Note: the PDK is modified. The flow below ran on IHP SG13G2 with a modified .lib file, in which the cells' delays, pin capacitances and power were randomly rescaled. The results are therefore not those of the original IHP SG13G2. The other PDK files (.lef, .gds, wire RC) are unchanged.

--- src/rtl/fetch_pkg.sv ---
// Shared definitions for the instruction-fetch stage: FSM state encoding,
// the default halt opcode and the I-type opcode constants used by this ISA.
package fetch_pkg;

  // Fetch sequencer states.
  typedef enum logic [1:0] {
    StIdle = 2'd0,
    StRun  = 2'd1,
    StHalt = 2'd2
  } fetch_state_e;

  // Width of an instruction word and of the opcode field in instr[31:26].
  localparam int unsigned InstrWidth  = 32;
  localparam int unsigned OpcodeWidth = 6;
  localparam int unsigned OpcodeLsb   = 26;

  // Opcode that stops fetch when it would be issued.
  localparam logic [OpcodeWidth-1:0] HaltOpcodeDefault = 6'b111111;

  // I-type opcodes (register/immediate forms handled by the downstream ALU).
  localparam logic [OpcodeWidth-1:0] OpAddi = 6'h14;
  localparam logic [OpcodeWidth-1:0] OpAndi = 6'h15;
  localparam logic [OpcodeWidth-1:0] OpOri  = 6'h16;
  localparam logic [OpcodeWidth-1:0] OpXori = 6'h17;
  localparam logic [OpcodeWidth-1:0] OpLw   = 6'h20;
  localparam logic [OpcodeWidth-1:0] OpSw   = 6'h28;
  localparam logic [OpcodeWidth-1:0] OpBeq  = 6'h04;
  localparam logic [OpcodeWidth-1:0] OpBne  = 6'h05;

  // Extract the opcode field of an instruction word.
  function automatic logic [OpcodeWidth-1:0] opcode_of(input logic [InstrWidth-1:0] w);
    return w[InstrWidth-1:OpcodeLsb];
  endfunction

  // Increment a 16-bit counter, sticking at all-ones.
  function automatic logic [15:0] sat_inc16(input logic [15:0] c);
    return (c == 16'hFFFF) ? c : c + 16'd1;
  endfunction

endpackage

--- src/rtl/instr_memory.sv ---
// Instruction memory: synchronous write port for programming, asynchronous
// read port for same-cycle fetch. No reset, so contents survive rst.
module instr_memory #(
  parameter int unsigned WORDS = 64,
  localparam int unsigned AW   = $clog2(WORDS)
) (
  input  logic          clk,
  input  logic          i_we,
  input  logic [AW-1:0] i_waddr,
  input  logic [31:0]   i_wdata,
  input  logic [AW-1:0] i_raddr,
  output logic [31:0]   o_rdata
);

  logic [31:0] r_mem [WORDS];

  // Program port: write one word per enabled cycle.
  always_ff @(posedge clk) begin
    if (i_we) begin
      r_mem[i_waddr] <= i_wdata;
    end
  end

  // Fetch port: combinational read.
  always_comb begin
    o_rdata = r_mem[i_raddr];
  end

endmodule

--- src/rtl/instr_fetch.sv ---
// Instruction-fetch stage: IDLE (programming) -> RUN (fetch with ready/valid
// backpressure and redirect) -> HALT (sticky until rst). Outputs are registered.
module instr_fetch
  import fetch_pkg::*;
#(
  parameter int unsigned      IMEM_WORDS  = 64,
  parameter logic [31:0]      RESET_PC    = 32'h0000_0000,
  parameter logic [5:0]       HALT_OPCODE = HaltOpcodeDefault,
  localparam int unsigned     AW          = $clog2(IMEM_WORDS)
) (
  input  logic          clk,
  input  logic          rst,
  input  logic          start,
  input  logic          prog_we,
  input  logic [AW-1:0] prog_addr,
  input  logic [31:0]   prog_data,
  input  logic          ready,
  input  logic          redirect,
  input  logic [31:0]   redirect_pc,
  output logic [31:0]   instr,
  output logic [31:0]   pc_out,
  output logic [31:0]   pc_plus4,
  output logic          instr_valid,
  output logic          halted,
  output logic [15:0]   fetch_count
);

  fetch_state_e r_state;
  logic [31:0]  r_pc;
  logic [31:0]  r_instr;
  logic [31:0]  r_pc_out;
  logic [31:0]  r_pc_plus4;
  logic         r_instr_valid;
  logic         r_halted;
  logic [15:0]  r_fetch_count;

  logic          w_imem_we;
  logic [AW-1:0] w_rd_addr;
  logic [31:0]   w_rd_data;
  logic [31:0]   w_pc_next;
  logic          w_fetch_slot;
  logic          w_is_halt;

  // Programming is only allowed while idle, and a reset cycle never writes.
  assign w_imem_we    = (r_state == StIdle) && prog_we && !rst;
  // Word index ignores the byte offset and any bits above the memory size.
  assign w_rd_addr    = r_pc[AW+1:2];
  assign w_pc_next    = r_pc + 32'd4;
  assign w_fetch_slot = (r_state == StRun) && (!r_instr_valid || ready);
  assign w_is_halt    = (opcode_of(w_rd_data) == HALT_OPCODE);

  instr_memory #(
    .WORDS (IMEM_WORDS)
  ) u_imem (
    .clk     (clk),
    .i_we    (w_imem_we),
    .i_waddr (prog_addr),
    .i_wdata (prog_data),
    .i_raddr (w_rd_addr),
    .o_rdata (w_rd_data)
  );

  // Fetch sequencer and registered outputs.
  always_ff @(posedge clk) begin
    if (rst) begin
      r_state       <= StIdle;
      r_pc          <= RESET_PC;
      r_instr       <= 32'd0;
      r_pc_out      <= 32'd0;
      r_pc_plus4    <= 32'd0;
      r_instr_valid <= 1'b0;
      r_halted      <= 1'b0;
      r_fetch_count <= 16'd0;
    end else begin
      unique case (r_state)
        StIdle: begin
          if (start) begin
            r_state <= StRun;
          end
        end
        StRun: begin
          if (redirect) begin
            // Flush wins over both backpressure and a pending halt word.
            r_pc          <= redirect_pc;
            r_instr_valid <= 1'b0;
          end else if (w_fetch_slot) begin
            if (w_is_halt) begin
              // Halt word is consumed silently; pc stays pointing at it.
              r_state       <= StHalt;
              r_halted      <= 1'b1;
              r_instr_valid <= 1'b0;
            end else begin
              r_instr       <= w_rd_data;
              r_pc_out      <= r_pc;
              r_pc_plus4    <= w_pc_next;
              r_instr_valid <= 1'b1;
              r_pc          <= w_pc_next;
              r_fetch_count <= sat_inc16(r_fetch_count);
            end
          end
        end
        StHalt: begin
          r_instr_valid <= 1'b0;
        end
        default: begin
          r_state <= StIdle;
        end
      endcase
    end
  end

  assign instr       = r_instr;
  assign pc_out      = r_pc_out;
  assign pc_plus4    = r_pc_plus4;
  assign instr_valid = r_instr_valid;
  assign halted      = r_halted;
  assign fetch_count = r_fetch_count;

endmodule

--- config.mk ---
export PLATFORM = ihp-sg13g2
export DESIGN_NAME = instr_fetch
export DESIGN_NICKNAME = d
export VERILOG_FILES = /design/src/rtl/fetch_pkg.sv /design/src/rtl/instr_memory.sv /design/src/rtl/instr_fetch.sv
export SDC_FILE = /design/constraint.sdc
export NUM_CORES = 2
export LEC_CHECK = 0
export BUFFER_PORTS_ARGS = -buffer_cell sg13g2_buf_2
export CORE_MARGIN = 35
export CORE_UTILIZATION = 54
export CTS_CLUSTER_SIZE = 5
export DETAILED_ROUTE_END_ITERATION = 7
export LIB_FILES = /design/modified/sg13g2_stdcell_typ_1p20V_25C.lib
export PLACE_DENSITY = 0.76
export SYNTH_ARGS = -nofsm -noshare
export SYNTH_HDL_FRONTEND = slang
export SYNTH_SLANG_ARGS = --single-unit
--- constraint.sdc ---
create_clock -name clk -period 4.08 [get_ports clk]
set_clock_uncertainty 0.15 [all_clocks]
set_input_delay 0.612 -clock clk [delete_from_list [all_inputs] [get_ports clk]]
set_output_delay 0.612 -clock clk [all_outputs]
set_load 0.02 [all_outputs]
--- ihp-sg13g2_excerpts/config.mk ---
# From ihp-sg13g2/config.mk (excerpt)
# A value set with ?= is a default, which the design's own settings replace.
export DONT_USE_CELLS += \
sg13g2_lgcp_1 \
sg13g2_sighold \
sg13g2_slgcp_1 \
sg13g2_dfrbp_2
export IO_PLACER_V ?= Metal2
export IO_PLACER_H ?= Metal3
export MIN_ROUTING_LAYER    ?= Metal2
export MAX_ROUTING_LAYER    ?= Metal5
--- ihp-sg13g2_excerpts/tech.lef ---
# From ihp-sg13g2/lef/sg13g2_tech.lef (excerpt)
LAYER Metal1
  TYPE ROUTING ;
  DIRECTION HORIZONTAL ;
  PITCH 0.42 ;
  WIDTH 0.16 ;
END Metal1
LAYER Metal2
  TYPE ROUTING ;
  DIRECTION VERTICAL ;
  PITCH 0.48 ;
  WIDTH 0.20 ;
END Metal2
LAYER Metal3
  TYPE ROUTING ;
  DIRECTION HORIZONTAL ;
  PITCH 0.42 ;
  WIDTH 0.20 ;
END Metal3
LAYER Metal4
  TYPE ROUTING ;
  DIRECTION VERTICAL ;
  PITCH 0.48 ;
  WIDTH 0.20 ;
END Metal4
LAYER Metal5
  TYPE ROUTING ;
  DIRECTION HORIZONTAL ;
  PITCH 0.42 ;
  WIDTH 0.20 ;
END Metal5
# From ihp-sg13g2/lef/sg13g2_stdcell.lef (excerpt)
SITE CoreSite
  CLASS CORE ;
  SIZE 0.48 BY 3.78 ;
END CoreSite
--- ihp-sg13g2_excerpts/setRC.tcl ---
# From ihp-sg13g2/setRC.tcl (excerpt)
# Resistance in kohm and capacitance in pF, per um of wire. Final timing uses extracted values instead.
set_layer_rc -layer Metal2 -resistance 2.53519E-03 -capacitance 1.69121E-04
set_layer_rc -layer Metal3 -resistance 1.54329E-03 -capacitance 1.82832E-04
set_layer_rc -layer Metal4 -resistance 6.31424E-04 -capacitance 1.66454E-04
set_layer_rc -layer Metal5 -resistance 6.84051E-04 -capacitance 8.57431E-05
set_wire_rc -signal -resistance 2.07259E-03 -capacitance 1.73072E-04
set_wire_rc -clock -resistance 2.48603E-03 -capacitance 1.44812E-04
--- ihp-sg13g2_excerpts/modified/cells.lib ---
/* Modified .lib (not the original IHP SG13G2 values) */
/* Excerpt of the modified library that the flow read. Cells: for some kinds of gate, the type with
   the most total area after synthesis. Some cells of the worst setup path after synthesis are
   included. Some of that path's arcs have their delay table, with only the index points near the
   path's slews and loads. Of an arc's conditions, only those that set its delay on the path are
   kept. Further tables are examples, with their first few index points only. Everything else is
   left out. */
/* /design/modified/sg13g2_stdcell_typ_1p20V_25C.lib (modified) */
library (sg13g2_stdcell_typ_1p20V_25C) {
  delay_model : table_lookup;
  capacitive_load_unit (1,pf);
  leakage_power_unit : "1pW";
  time_unit : "1ns";
  voltage_unit : "1V";
  nom_voltage : 1.2;
  power_lut_template (POWER_7x7ds1) {
    variable_1 : input_transition_time;
    variable_2 : total_output_net_capacitance;
  }
  lu_table_template (TIMING_DELAY_7x7ds1) {
    variable_1 : input_net_transition;
    variable_2 : total_output_net_capacitance;
  }
  power_lut_template (passive_POWER_7x1ds1) {
    variable_1 : input_transition_time;
  }
  cell (sg13g2_a21oi_1) {
    area : 9.072;
    cell_leakage_power : 109.898;
    pin (Y) {
      direction : "output";
      function : "!((A1*A2)+B1)";
      timing () {
        related_pin : "A1";
        timing_sense : negative_unate;
        timing_type : combinational;
        cell_rise (TIMING_DELAY_7x7ds1) {
          index_1 ("0.0186, 0.0966, 0.174");
          index_2 ("0.001, 0.0234");
          values ( \
            "0.0295534, 0.112583", \
            "0.0457681, 0.133032", \
            "0.0546441, 0.150225" \
          );
        }
      }
    }
    pin (A1) {
      direction : "input";
      capacitance : 0.00316462;
      rise_capacitance : 0.00313522;
      fall_capacitance : 0.00319402;
    }
    pin (A2) {
      direction : "input";
      capacitance : 0.00320196;
      rise_capacitance : 0.00325061;
      fall_capacitance : 0.00315332;
    }
    pin (B1) {
      direction : "input";
      capacitance : 0.0030222;
      rise_capacitance : 0.00309624;
      fall_capacitance : 0.00294818;
    }
  }
  cell (sg13g2_and2_1) {
    area : 9.072;
    cell_leakage_power : 156.875;
    pin (X) {
      direction : "output";
      function : "(A*B)";
    }
    pin (A) {
      direction : "input";
      capacitance : 0.0032799;
      rise_capacitance : 0.00328224;
      fall_capacitance : 0.00327755;
    }
    pin (B) {
      direction : "input";
      capacitance : 0.00327159;
      rise_capacitance : 0.00334045;
      fall_capacitance : 0.00320273;
    }
  }
  cell (sg13g2_and3_1) {
    area : 12.7008;
    pin (X) {
      direction : "output";
      function : "(A*B*C)";
      timing () {
        related_pin : "C";
        timing_sense : positive_unate;
        timing_type : combinational;
        cell_rise (TIMING_DELAY_7x7ds1) {
          index_1 ("0.0186, 0.0966, 0.174");
          index_2 ("0.001, 0.0234");
          values ( \
            "0.0792838, 0.137309", \
            "0.10164, 0.160168", \
            "0.11764, 0.177291" \
          );
        }
      }
    }
    pin (A) {
      direction : "input";
      capacitance : 0.00327108;
      rise_capacitance : 0.00326189;
      fall_capacitance : 0.00328025;
    }
    pin (B) {
      direction : "input";
      capacitance : 0.00324359;
      rise_capacitance : 0.00329792;
      fall_capacitance : 0.00318925;
    }
    pin (C) {
      direction : "input";
      capacitance : 0.003254;
      rise_capacitance : 0.00332383;
      fall_capacitance : 0.00318417;
    }
  }
  cell (sg13g2_buf_1) {
    area : 7.2576;
    pin (X) {
      direction : "output";
      function : "A";
      timing () {
        related_pin : "A";
        timing_sense : positive_unate;
        timing_type : combinational;
        cell_fall (TIMING_DELAY_7x7ds1) {
          index_1 ("0.0186, 0.0966");
          index_2 ("0.001, 0.0234");
          values ( \
            "0.0421586, 0.0863128", \
            "0.068385, 0.113709" \
          );
        }
      }
    }
    pin (A) {
      direction : "input";
      capacitance : 0.00312348;
      rise_capacitance : 0.00316397;
      fall_capacitance : 0.00308299;
    }
  }
  cell (sg13g2_buf_2) {
    area : 9.072;
    cell_leakage_power : 168.837;
    pin (X) {
      direction : "output";
      function : "A";
      internal_power () {
        related_pin : "A";
        rise_power (POWER_7x7ds1) {
          index_1 ("0.0186, 0.0966");
          index_2 ("0.001, 0.0468, 0.078");
          values ( \
            "0.00543959, 0.00599161, 0.00600057", \
            "0.00529133, 0.00570326, 0.0058394" \
          );
        }
      }
    }
    pin (A) {
      direction : "input";
      capacitance : 0.00361458;
      rise_capacitance : 0.00367494;
      fall_capacitance : 0.00355422;
    }
  }
  cell (sg13g2_dfrbpq_1) {
    area : 48.9888;
    cell_leakage_power : 362.466;
    pin (Q) {
      direction : "output";
      function : "IQ";
      timing () {
        related_pin : "CLK";
        timing_sense : non_unate;
        timing_type : rising_edge;
        cell_rise (TIMING_DELAY_7x7ds1) {
          index_1 ("0.0186, 0.0966, 0.174");
          index_2 ("0.001, 0.0234, 0.039");
          values ( \
            "0.14537, 0.206047, 0.246331", \
            "0.180311, 0.241523, 0.281915", \
            "0.204183, 0.265283, 0.305664" \
          );
        }
      }
    }
    pin (CLK) {
      direction : "input";
      capacitance : 0.00312974;
      rise_capacitance : 0.00335537;
      fall_capacitance : 0.0028665;
      internal_power () {
        rise_power (passive_POWER_7x1ds1) {
          index_1 ("0.0186, 0.0966");
          values ( \
            "0.00839557, 0.00810198" \
          );
        }
      }
    }
    pin (D) {
      direction : "input";
      capacitance : 0.00160417;
      rise_capacitance : 0.00159277;
      fall_capacitance : 0.00161558;
    }
    pin (RESET_B) {
      direction : "input";
      capacitance : 0.00574793;
      rise_capacitance : 0.00575915;
      fall_capacitance : 0.00573857;
    }
    ff (IQ,IQN) {
      clear : "RESET_B'";
      clocked_on : "CLK";
      next_state : "D";
    }
  }
  cell (sg13g2_inv_1) {
    area : 5.4432;
    cell_leakage_power : 56.0728;
    pin (Y) {
      direction : "output";
      function : "!(A)";
      timing () {
        related_pin : "A";
        timing_sense : negative_unate;
        timing_type : combinational;
        cell_rise (TIMING_DELAY_7x7ds1) {
          index_1 ("0.0186, 0.0966");
          index_2 ("0.001, 0.0234");
          values ( \
            "0.0207703, 0.0857459", \
            "0.0402317, 0.128653" \
          );
        }
      }
    }
    pin (A) {
      direction : "input";
      capacitance : 0.00326889;
      rise_capacitance : 0.00332789;
      fall_capacitance : 0.00320991;
    }
  }
  cell (sg13g2_mux2_1) {
    area : 18.144;
    cell_leakage_power : 268.51;
    pin (X) {
      direction : "output";
      function : "(!S*A0)+(S*A1)";
      timing () {
        related_pin : "S";
        timing_sense : negative_unate;
        timing_type : combinational;
        when : "(A0 * !A1)";
        cell_fall (TIMING_DELAY_7x7ds1) {
          index_1 ("0.0966, 0.174, 0.3294");
          index_2 ("0.001, 0.0234, 0.039");
          values ( \
            "0.144473, 0.199917, 0.230367", \
            "0.162343, 0.217689, 0.248263", \
            "0.187977, 0.243401, 0.273891" \
          );
        }
      }
      internal_power () {
        related_pin : "S";
        rise_power (POWER_7x7ds1) {
          index_1 ("0.0186, 0.0966");
          index_2 ("0.001, 0.0234");
          values ( \
            "0.0056276, 0.00586357", \
            "0.00557097, 0.00579497" \
          );
        }
      }
    }
    pin (A0) {
      direction : "input";
      capacitance : 0.00394838;
      rise_capacitance : 0.00400867;
      fall_capacitance : 0.00388807;
    }
    pin (A1) {
      direction : "input";
      capacitance : 0.00409615;
      rise_capacitance : 0.0041562;
      fall_capacitance : 0.00403609;
    }
    pin (S) {
      direction : "input";
      capacitance : 0.00717144;
      rise_capacitance : 0.00723716;
      fall_capacitance : 0.00710572;
    }
  }
  cell (sg13g2_nand2_1) {
    area : 7.2576;
    cell_leakage_power : 78.8082;
    pin (Y) {
      direction : "output";
      function : "!(A*B)";
      timing () {
        related_pin : "A";
        timing_sense : negative_unate;
        timing_type : combinational;
        cell_rise (TIMING_DELAY_7x7ds1) {
          index_1 ("0.0186, 0.0966, 0.174");
          index_2 ("0.001, 0.0234");
          values ( \
            "0.0156754, 0.0599336", \
            "0.0301569, 0.089364", \
            "0.0373837, 0.112683" \
          );
        }
      }
    }
    pin (A) {
      direction : "input";
      capacitance : 0.00430004;
      rise_capacitance : 0.00436218;
      fall_capacitance : 0.00423789;
    }
    pin (B) {
      direction : "input";
      capacitance : 0.0044374;
      rise_capacitance : 0.00461308;
      fall_capacitance : 0.0042617;
    }
  }
  cell (sg13g2_nor3_1) {
    area : 9.072;
    cell_leakage_power : 63.7063;
    pin (Y) {
      direction : "output";
      function : "!(A+B+C)";
    }
    pin (A) {
      direction : "input";
      capacitance : 0.0033723;
      rise_capacitance : 0.00332655;
      fall_capacitance : 0.00341804;
    }
    pin (B) {
      direction : "input";
      capacitance : 0.00338493;
      rise_capacitance : 0.00337417;
      fall_capacitance : 0.00339571;
    }
    pin (C) {
      direction : "input";
      capacitance : 0.00324661;
      rise_capacitance : 0.00333332;
      fall_capacitance : 0.0031599;
    }
  }
  cell (sg13g2_nor4_1) {
    area : 10.8864;
    pin (Y) {
      direction : "output";
      function : "!(A+B+C+D)";
      timing () {
        related_pin : "D";
        timing_sense : negative_unate;
        timing_type : combinational;
        cell_rise (TIMING_DELAY_7x7ds1) {
          index_1 ("0.0186, 0.0966, 0.174");
          index_2 ("0.001, 0.0234");
          values ( \
            "0.06059, 0.289581", \
            "0.0813793, 0.311236", \
            "0.0975265, 0.334273" \
          );
        }
      }
    }
    pin (A) {
      direction : "input";
      capacitance : 0.00334516;
      rise_capacitance : 0.00330669;
      fall_capacitance : 0.00338362;
    }
    pin (B) {
      direction : "input";
      capacitance : 0.00336336;
      rise_capacitance : 0.00335313;
      fall_capacitance : 0.00337357;
    }
    pin (C) {
      direction : "input";
      capacitance : 0.00332901;
      rise_capacitance : 0.00334451;
      fall_capacitance : 0.0033135;
    }
    pin (D) {
      direction : "input";
      capacitance : 0.0031725;
      rise_capacitance : 0.0032754;
      fall_capacitance : 0.00306962;
    }
  }
  cell (sg13g2_o21ai_1) {
    area : 9.072;
    cell_leakage_power : 106.378;
    pin (Y) {
      direction : "output";
      function : "!((A1+A2)*B1)";
      timing () {
        related_pin : "A1";
        timing_sense : negative_unate;
        timing_type : combinational;
        cell_rise (TIMING_DELAY_7x7ds1) {
          index_1 ("0.0186, 0.0966, 0.174");
          index_2 ("0.001, 0.0234");
          values ( \
            "0.0487943, 0.163248", \
            "0.0696043, 0.186903", \
            "0.0831353, 0.207148" \
          );
        }
      }
    }
    pin (A1) {
      direction : "input";
      capacitance : 0.00488875;
      rise_capacitance : 0.00502306;
      fall_capacitance : 0.00475443;
    }
    pin (A2) {
      direction : "input";
      capacitance : 0.00484387;
      rise_capacitance : 0.00511493;
      fall_capacitance : 0.00457281;
    }
    pin (B1) {
      direction : "input";
      capacitance : 0.00465396;
      rise_capacitance : 0.00478445;
      fall_capacitance : 0.00452348;
    }
  }
  cell (sg13g2_or3_1) {
    area : 12.7008;
    cell_leakage_power : 138.992;
    pin (X) {
      direction : "output";
      function : "(A+B+C)";
      timing () {
        related_pin : "A";
        timing_sense : positive_unate;
        timing_type : combinational;
        cell_rise (TIMING_DELAY_7x7ds1) {
          index_1 ("0.0186, 0.0966");
          index_2 ("0.001, 0.0234, 0.039");
          values ( \
            "0.0361516, 0.0740303, 0.0985079", \
            "0.0590475, 0.0971471, 0.121602" \
          );
        }
      }
    }
    pin (A) {
      direction : "input";
      capacitance : 0.00368381;
      rise_capacitance : 0.00369883;
      fall_capacitance : 0.0036688;
    }
    pin (B) {
      direction : "input";
      capacitance : 0.00358923;
      rise_capacitance : 0.00364142;
      fall_capacitance : 0.00353705;
    }
    pin (C) {
      direction : "input";
      capacitance : 0.00341237;
      rise_capacitance : 0.00354913;
      fall_capacitance : 0.00327563;
    }
  }
  cell (sg13g2_tiehi) {
    area : 7.2576;
    cell_leakage_power : 48.1949;
    pin (L_HI) {
      direction : "output";
      function : "1";
    }
  }
  cell (sg13g2_xnor2_1) {
    area : 14.5152;
    cell_leakage_power : 223.982;
    pin (Y) {
      direction : "output";
      function : "!(A^B)";
      timing () {
        related_pin : "A";
        timing_sense : non_unate;
        timing_type : combinational;
        cell_rise (TIMING_DELAY_7x7ds1) {
          index_1 ("0.0186, 0.0966, 0.174");
          index_2 ("0.001, 0.0234");
          values ( \
            "0.0315497, 0.108121", \
            "0.0475239, 0.126778", \
            "0.0574474, 0.142893" \
          );
        }
      }
    }
    pin (A) {
      direction : "input";
      capacitance : 0.00607153;
      rise_capacitance : 0.00610738;
      fall_capacitance : 0.00603569;
    }
    pin (B) {
      direction : "input";
      capacitance : 0.00549537;
      rise_capacitance : 0.00551838;
      fall_capacitance : 0.00547237;
    }
  }
}
Results with the modified .lib:
Use of the excerpt's cells after synthesis
{ "synth_cell_usage": {"columns": ["lib_cell", "count", "area_um2"], "rows": [
  ["dfrbpq_1", 2200, 107775.4],
  ["mux2_1", 2130, 38646.7],
  ["buf_2", 305, 2767.0],
  ["buf_1", 359, 2605.5],
  ["o21ai_1", 157, 1424.3],
  ["a21oi_1", 155, 1406.2],
  ["nand2_1", 137, 994.3],
  ["nor3_1", 94, 852.8],
  ["and2_1", 69, 626.0],
  ["xnor2_1", 20, 290.3],
  ["nor4_1", 20, 217.7],
  ["inv_1", 30, 163.3],
  ["and3_1", 12, 152.4],
  ["or3_1", 3, 38.1],
  ["tiehi", 1, 7.3],
  ["other types (23)", 1108, 29077.0],
  ["total", 6800, 187044.1]
]} }

Worst setup path after synthesis, arc by arc
OpenSTA, ideal clock, no wires.
{ "synth_path_start": {"path_kind": "input-to-reg", "input_arrival_ns": 0.6120} }
{ "synth_path_arcs": {"columns": ["lib_cell", "pins", "edges", "input_transition_ns", "load_cap_pF", "cell_delay_ns", "t_out_ns"], "rows": [
  ["buf_1", "A -> X", "fall -> fall", 0.0000, 0.0128, 0.0590, 0.6710],
  ["nor4_1", "D -> Y", "fall -> rise", 0.0387, 0.0059, 0.1162, 0.7872],
  ["nor2b_1", "B_N -> Y", "rise -> rise", 0.1373, 0.0037, 0.1126, 0.8998],
  ["buf_2", "A -> X", "rise -> rise", 0.0430, 0.0176, 0.0746, 0.9744],
  ["and3_1", "C -> X", "rise -> rise", 0.0384, 0.0037, 0.0919, 1.0664],
  ["buf_2", "A -> X", "rise -> rise", 0.0274, 0.0341, 0.0888, 1.1552],
  ["and3_1", "C -> X", "rise -> rise", 0.0636, 0.0037, 0.0992, 1.2544],
  ["buf_2", "A -> X", "rise -> rise", 0.0287, 0.0288, 0.0828, 1.3372],
  ["buf_2", "A -> X", "rise -> rise", 0.0554, 0.0724, 0.1442, 1.4814],
  ["mux2_1", "S -> X", "rise -> fall", 0.1247, 0.0016, 0.1525, 1.6339]
]} }
{ "synth_capture": {"t_arrival_ns": 1.6339, "required_ns": 3.8178, "path_slack_ns": 2.1839} }

Results with the modified .lib:
==> results.md <==
- Outcome: finished, violations left
- Failing checks: fanout limit
- Metal3 WL: 189000 um
- Synthesized area: 187000 um^2
- Commonest non-fill, non-tap cells in the layout: dfrbpq_1 (2200), tiehi (2200), mux2_1 (2130), buf_1 (876), mux4_1 (597)
- Non-filler cells, final: 9915
- Worst setup SP type: register
- GR Util All Layers: 0.119
- Buf+Inv Stages, Crit Path: 6
- CTS tree: built
- GPL Wtd Cong: 0.516
- Tmin final: 3240 ps
- Number of gates given a new drive strength after cts: 0
- DR vias: 63800
- Area growth from synthesis to layout: 22.0%
- GR Overflow Total: 0
- Worst Min Path Start: pc_plus4[23]
- Clk sinks: 2200
- PD cells: 207 nW/um^2
- Clock Latency Late Sink: 410 ps
- # IOs: 190
- Crit end category: register
- Pin count of the biggest net entering global routing: 17
- Share of cells above drive strength 1: 0.0876
- Clock slew at reported path FFs: 20 ps
- Htree depth: 6
- Max clock buf depth: 4
- Die ar.: 434000 um^2
- Placed cells: 9384
- Metal2 wire length: 209000 um
- Number of library cell types mapped by synthesis: 38
- Uppermost routed layer: Metal5
- Die height: 659 um
- Total negative slack: 0 ps
- RSZ-0062 raised after global routing: no
- Req. time, crit path: 4220 ps
- # setup viols final: 0
- Final Hold Viols: 0
- Max_cap viols: 0
- Hold Path Sink: pc_plus4[23]
- Dpl hpwl: 302000 um
- Slowest cell on crit path: dfrbpq_1
- Detailed router's first-iteration violation count: 3592
- Max-fanout violation count: 1
- Fmax: 308 MHz
- CTS Buf Count: 521
- CP Class: reg2reg
- Core Rows: 154
- Reg2Reg Setup Slack: 840 ps
- LEAKAGE: 7640 nW
- Initial antenna violation count: 6
- Core Box Area: 343000 um^2
- Hold_buf cts: 0
- Tapcell Cnt: 0
- Dpl cell area: 204000 um^2
- Synth Area per Inst: 27.5 um^2
- Postcts setup bufs: 0
- Peak supply drop: 0.00572 V
- Largest delay share family, worst path: buffers and inverters
- Hold path depth: 2
- Finished Core Util: 0.666
- Synth Instances: 6800
- DRC errors left: 0
- Worst R2R Path Depth: 14
- First-pass detailed-route iteration total: 5
- Reg2reg end: instr[2]
- Critical Path, Cell by Cell: buf_2, buf_1, buf_1, buf_1, buf_1, buf_1, mux4_1, mux2_1, nor2_1, a21oi_1, a21oi_1, o21ai_1, nand3_1, a21oi_1
- Slew @ Worst Pin: 1130 ps
- Initial Util: 0.546
- Relative slew slack: 0.550
- Routed Antenna Nets: 0
- Chip width: 659 um
- Final Cycle Share: 0.795
- Final instance area: 228000 um^2
- Main synth FF type: dfrbpq_1
- Sequential share of the synthesized area: 0.576
- Total detailed-routing wirelength: 413000 um
- Root Buffer: buf_16
- Layout Nets: 9983
- Cell repeated most along the worst path: buf_1
- Synthesis Warnings: 1
- FF+latch count, synth: 2200
- Slew Viols, Final: 0
- I/O Buffers: 189
- Worst EP arrival: 3390 ps
- Wire per inst: 41.7 um
- Worst path max stage delay: 360 ps
- Largest fanout on the critical path: 8
- Global-route wire length before repair: 590000 um
- HP Class: reg2reg
- Vias in the first global route: 67900
- Metal4 wire length: 14400 um
- Via density per instance: 6.44
==> worst register-to-register path, delay by kind of cell, from the launching register on <==
| family | cells | stage delay, ps |
|---|---|---|
| AND/OR/NAND/NOR | 2 | 170 |
| AO/OA/AOI/OAI | 4 | 560 |
| buffers and inverters | 6 | 1580 |
| flip-flops | 1 | 360 |
| multiplexers | 2 | 300 |
==> layout make-up <==
cell class / count / area (um^2)
clock buffers: 529 / 24000
tie cells: 2200 / 16000
repair buffers: 1199 / 9400
diodes: 2 / 10.9
inverters: 34 / 196
multi-input cells: 3751 / 70800
flip-flops and latches: 2200 / 108000
fillers: 14100 / 114000
==> per-stage QoR <==
step | setup slack [ps] | hold slack [ps] | power, mW
6_report | 836 | 97.0 | 47.3
5_1_grt | 669 | 12.5 | 48.4
4_1_cts | 835 | 18.6 | 47.2
3_5_place_dp | 742 | 92.3 | 27.5
3_3_place_gp | 709 | 93.5 | 27.4
2_1_floorplan | 2180 | 89.8 | 26.6
==> sequential cells by signal, indices dropped and copies added (netlist names), named ones only <==
register      count
fetch_count      16
halted            1
r_state           2
u_imem.r_mem   2048
instr_valid       1
pc_plus4         30
pc_out           32
instr            32
r_pc             32
==> per-layer routing <==
metal / track usage / vias to the layer above
Metal1: - / 31400
Metal2: 0.277 / 30800
Metal3: 0.200 / 1534
Metal4: 0.00532 / 47
Metal5: 0 / -
==> synth_stat cells (69+ instances only) <==
library cell / number / share of area
and2_1: 69 / 0.0033
o21ai_1: 157 / 0.0076
nand2_1: 137 / 0.0053
buf_2: 305 / 0.015
buf_1: 359 / 0.014
mux2_1: 2130 / 0.21
nor3_1: 94 / 0.0046
buf_4: 90 / 0.0070
nor2_1: 111 / 0.0043
nand3_1: 101 / 0.0049
mux4_1: 597 / 0.12
a21oi_1: 155 / 0.0075
dfrbpq_1: 2200 / 0.58
==> report_power, final <==
| part | switching (mW) | total, mW | internal [mW] |
|---|---|---|---|
| clock network | 9.33 | 19.9 | 10.5 |
| registers | 0.630 | 24.3 | 23.6 |
| logic | 1.92 | 3.18 | 1.26 |
==> logic make-up after synthesis <==
group | synth area share
mux | 0.328
flops | 0.576
buf+inv | 0.0453
simple gates | 0.0305
compound gates | 0.0176
xor+xnor | 0.00217
other cells | 0.0000388
==> worst max path at each step <==
stage                           end      from  cells past startpoint  slack, ps
2_1_floorplan  u_imem.r_mem[22][21]       rst                     10       2180
3_3_place_gp   u_imem.r_mem[63][10]   prog_we                      9        710
3_5_place_dp   u_imem.r_mem[63][10]   prog_we                      9        740
4_1_cts                   instr[10]  register                     14        840
5_1_grt                   instr[10]  register                     14        670
6_report                   instr[2]  register                     14        840
Note: power is estimated with default switching activity, not from simulation.
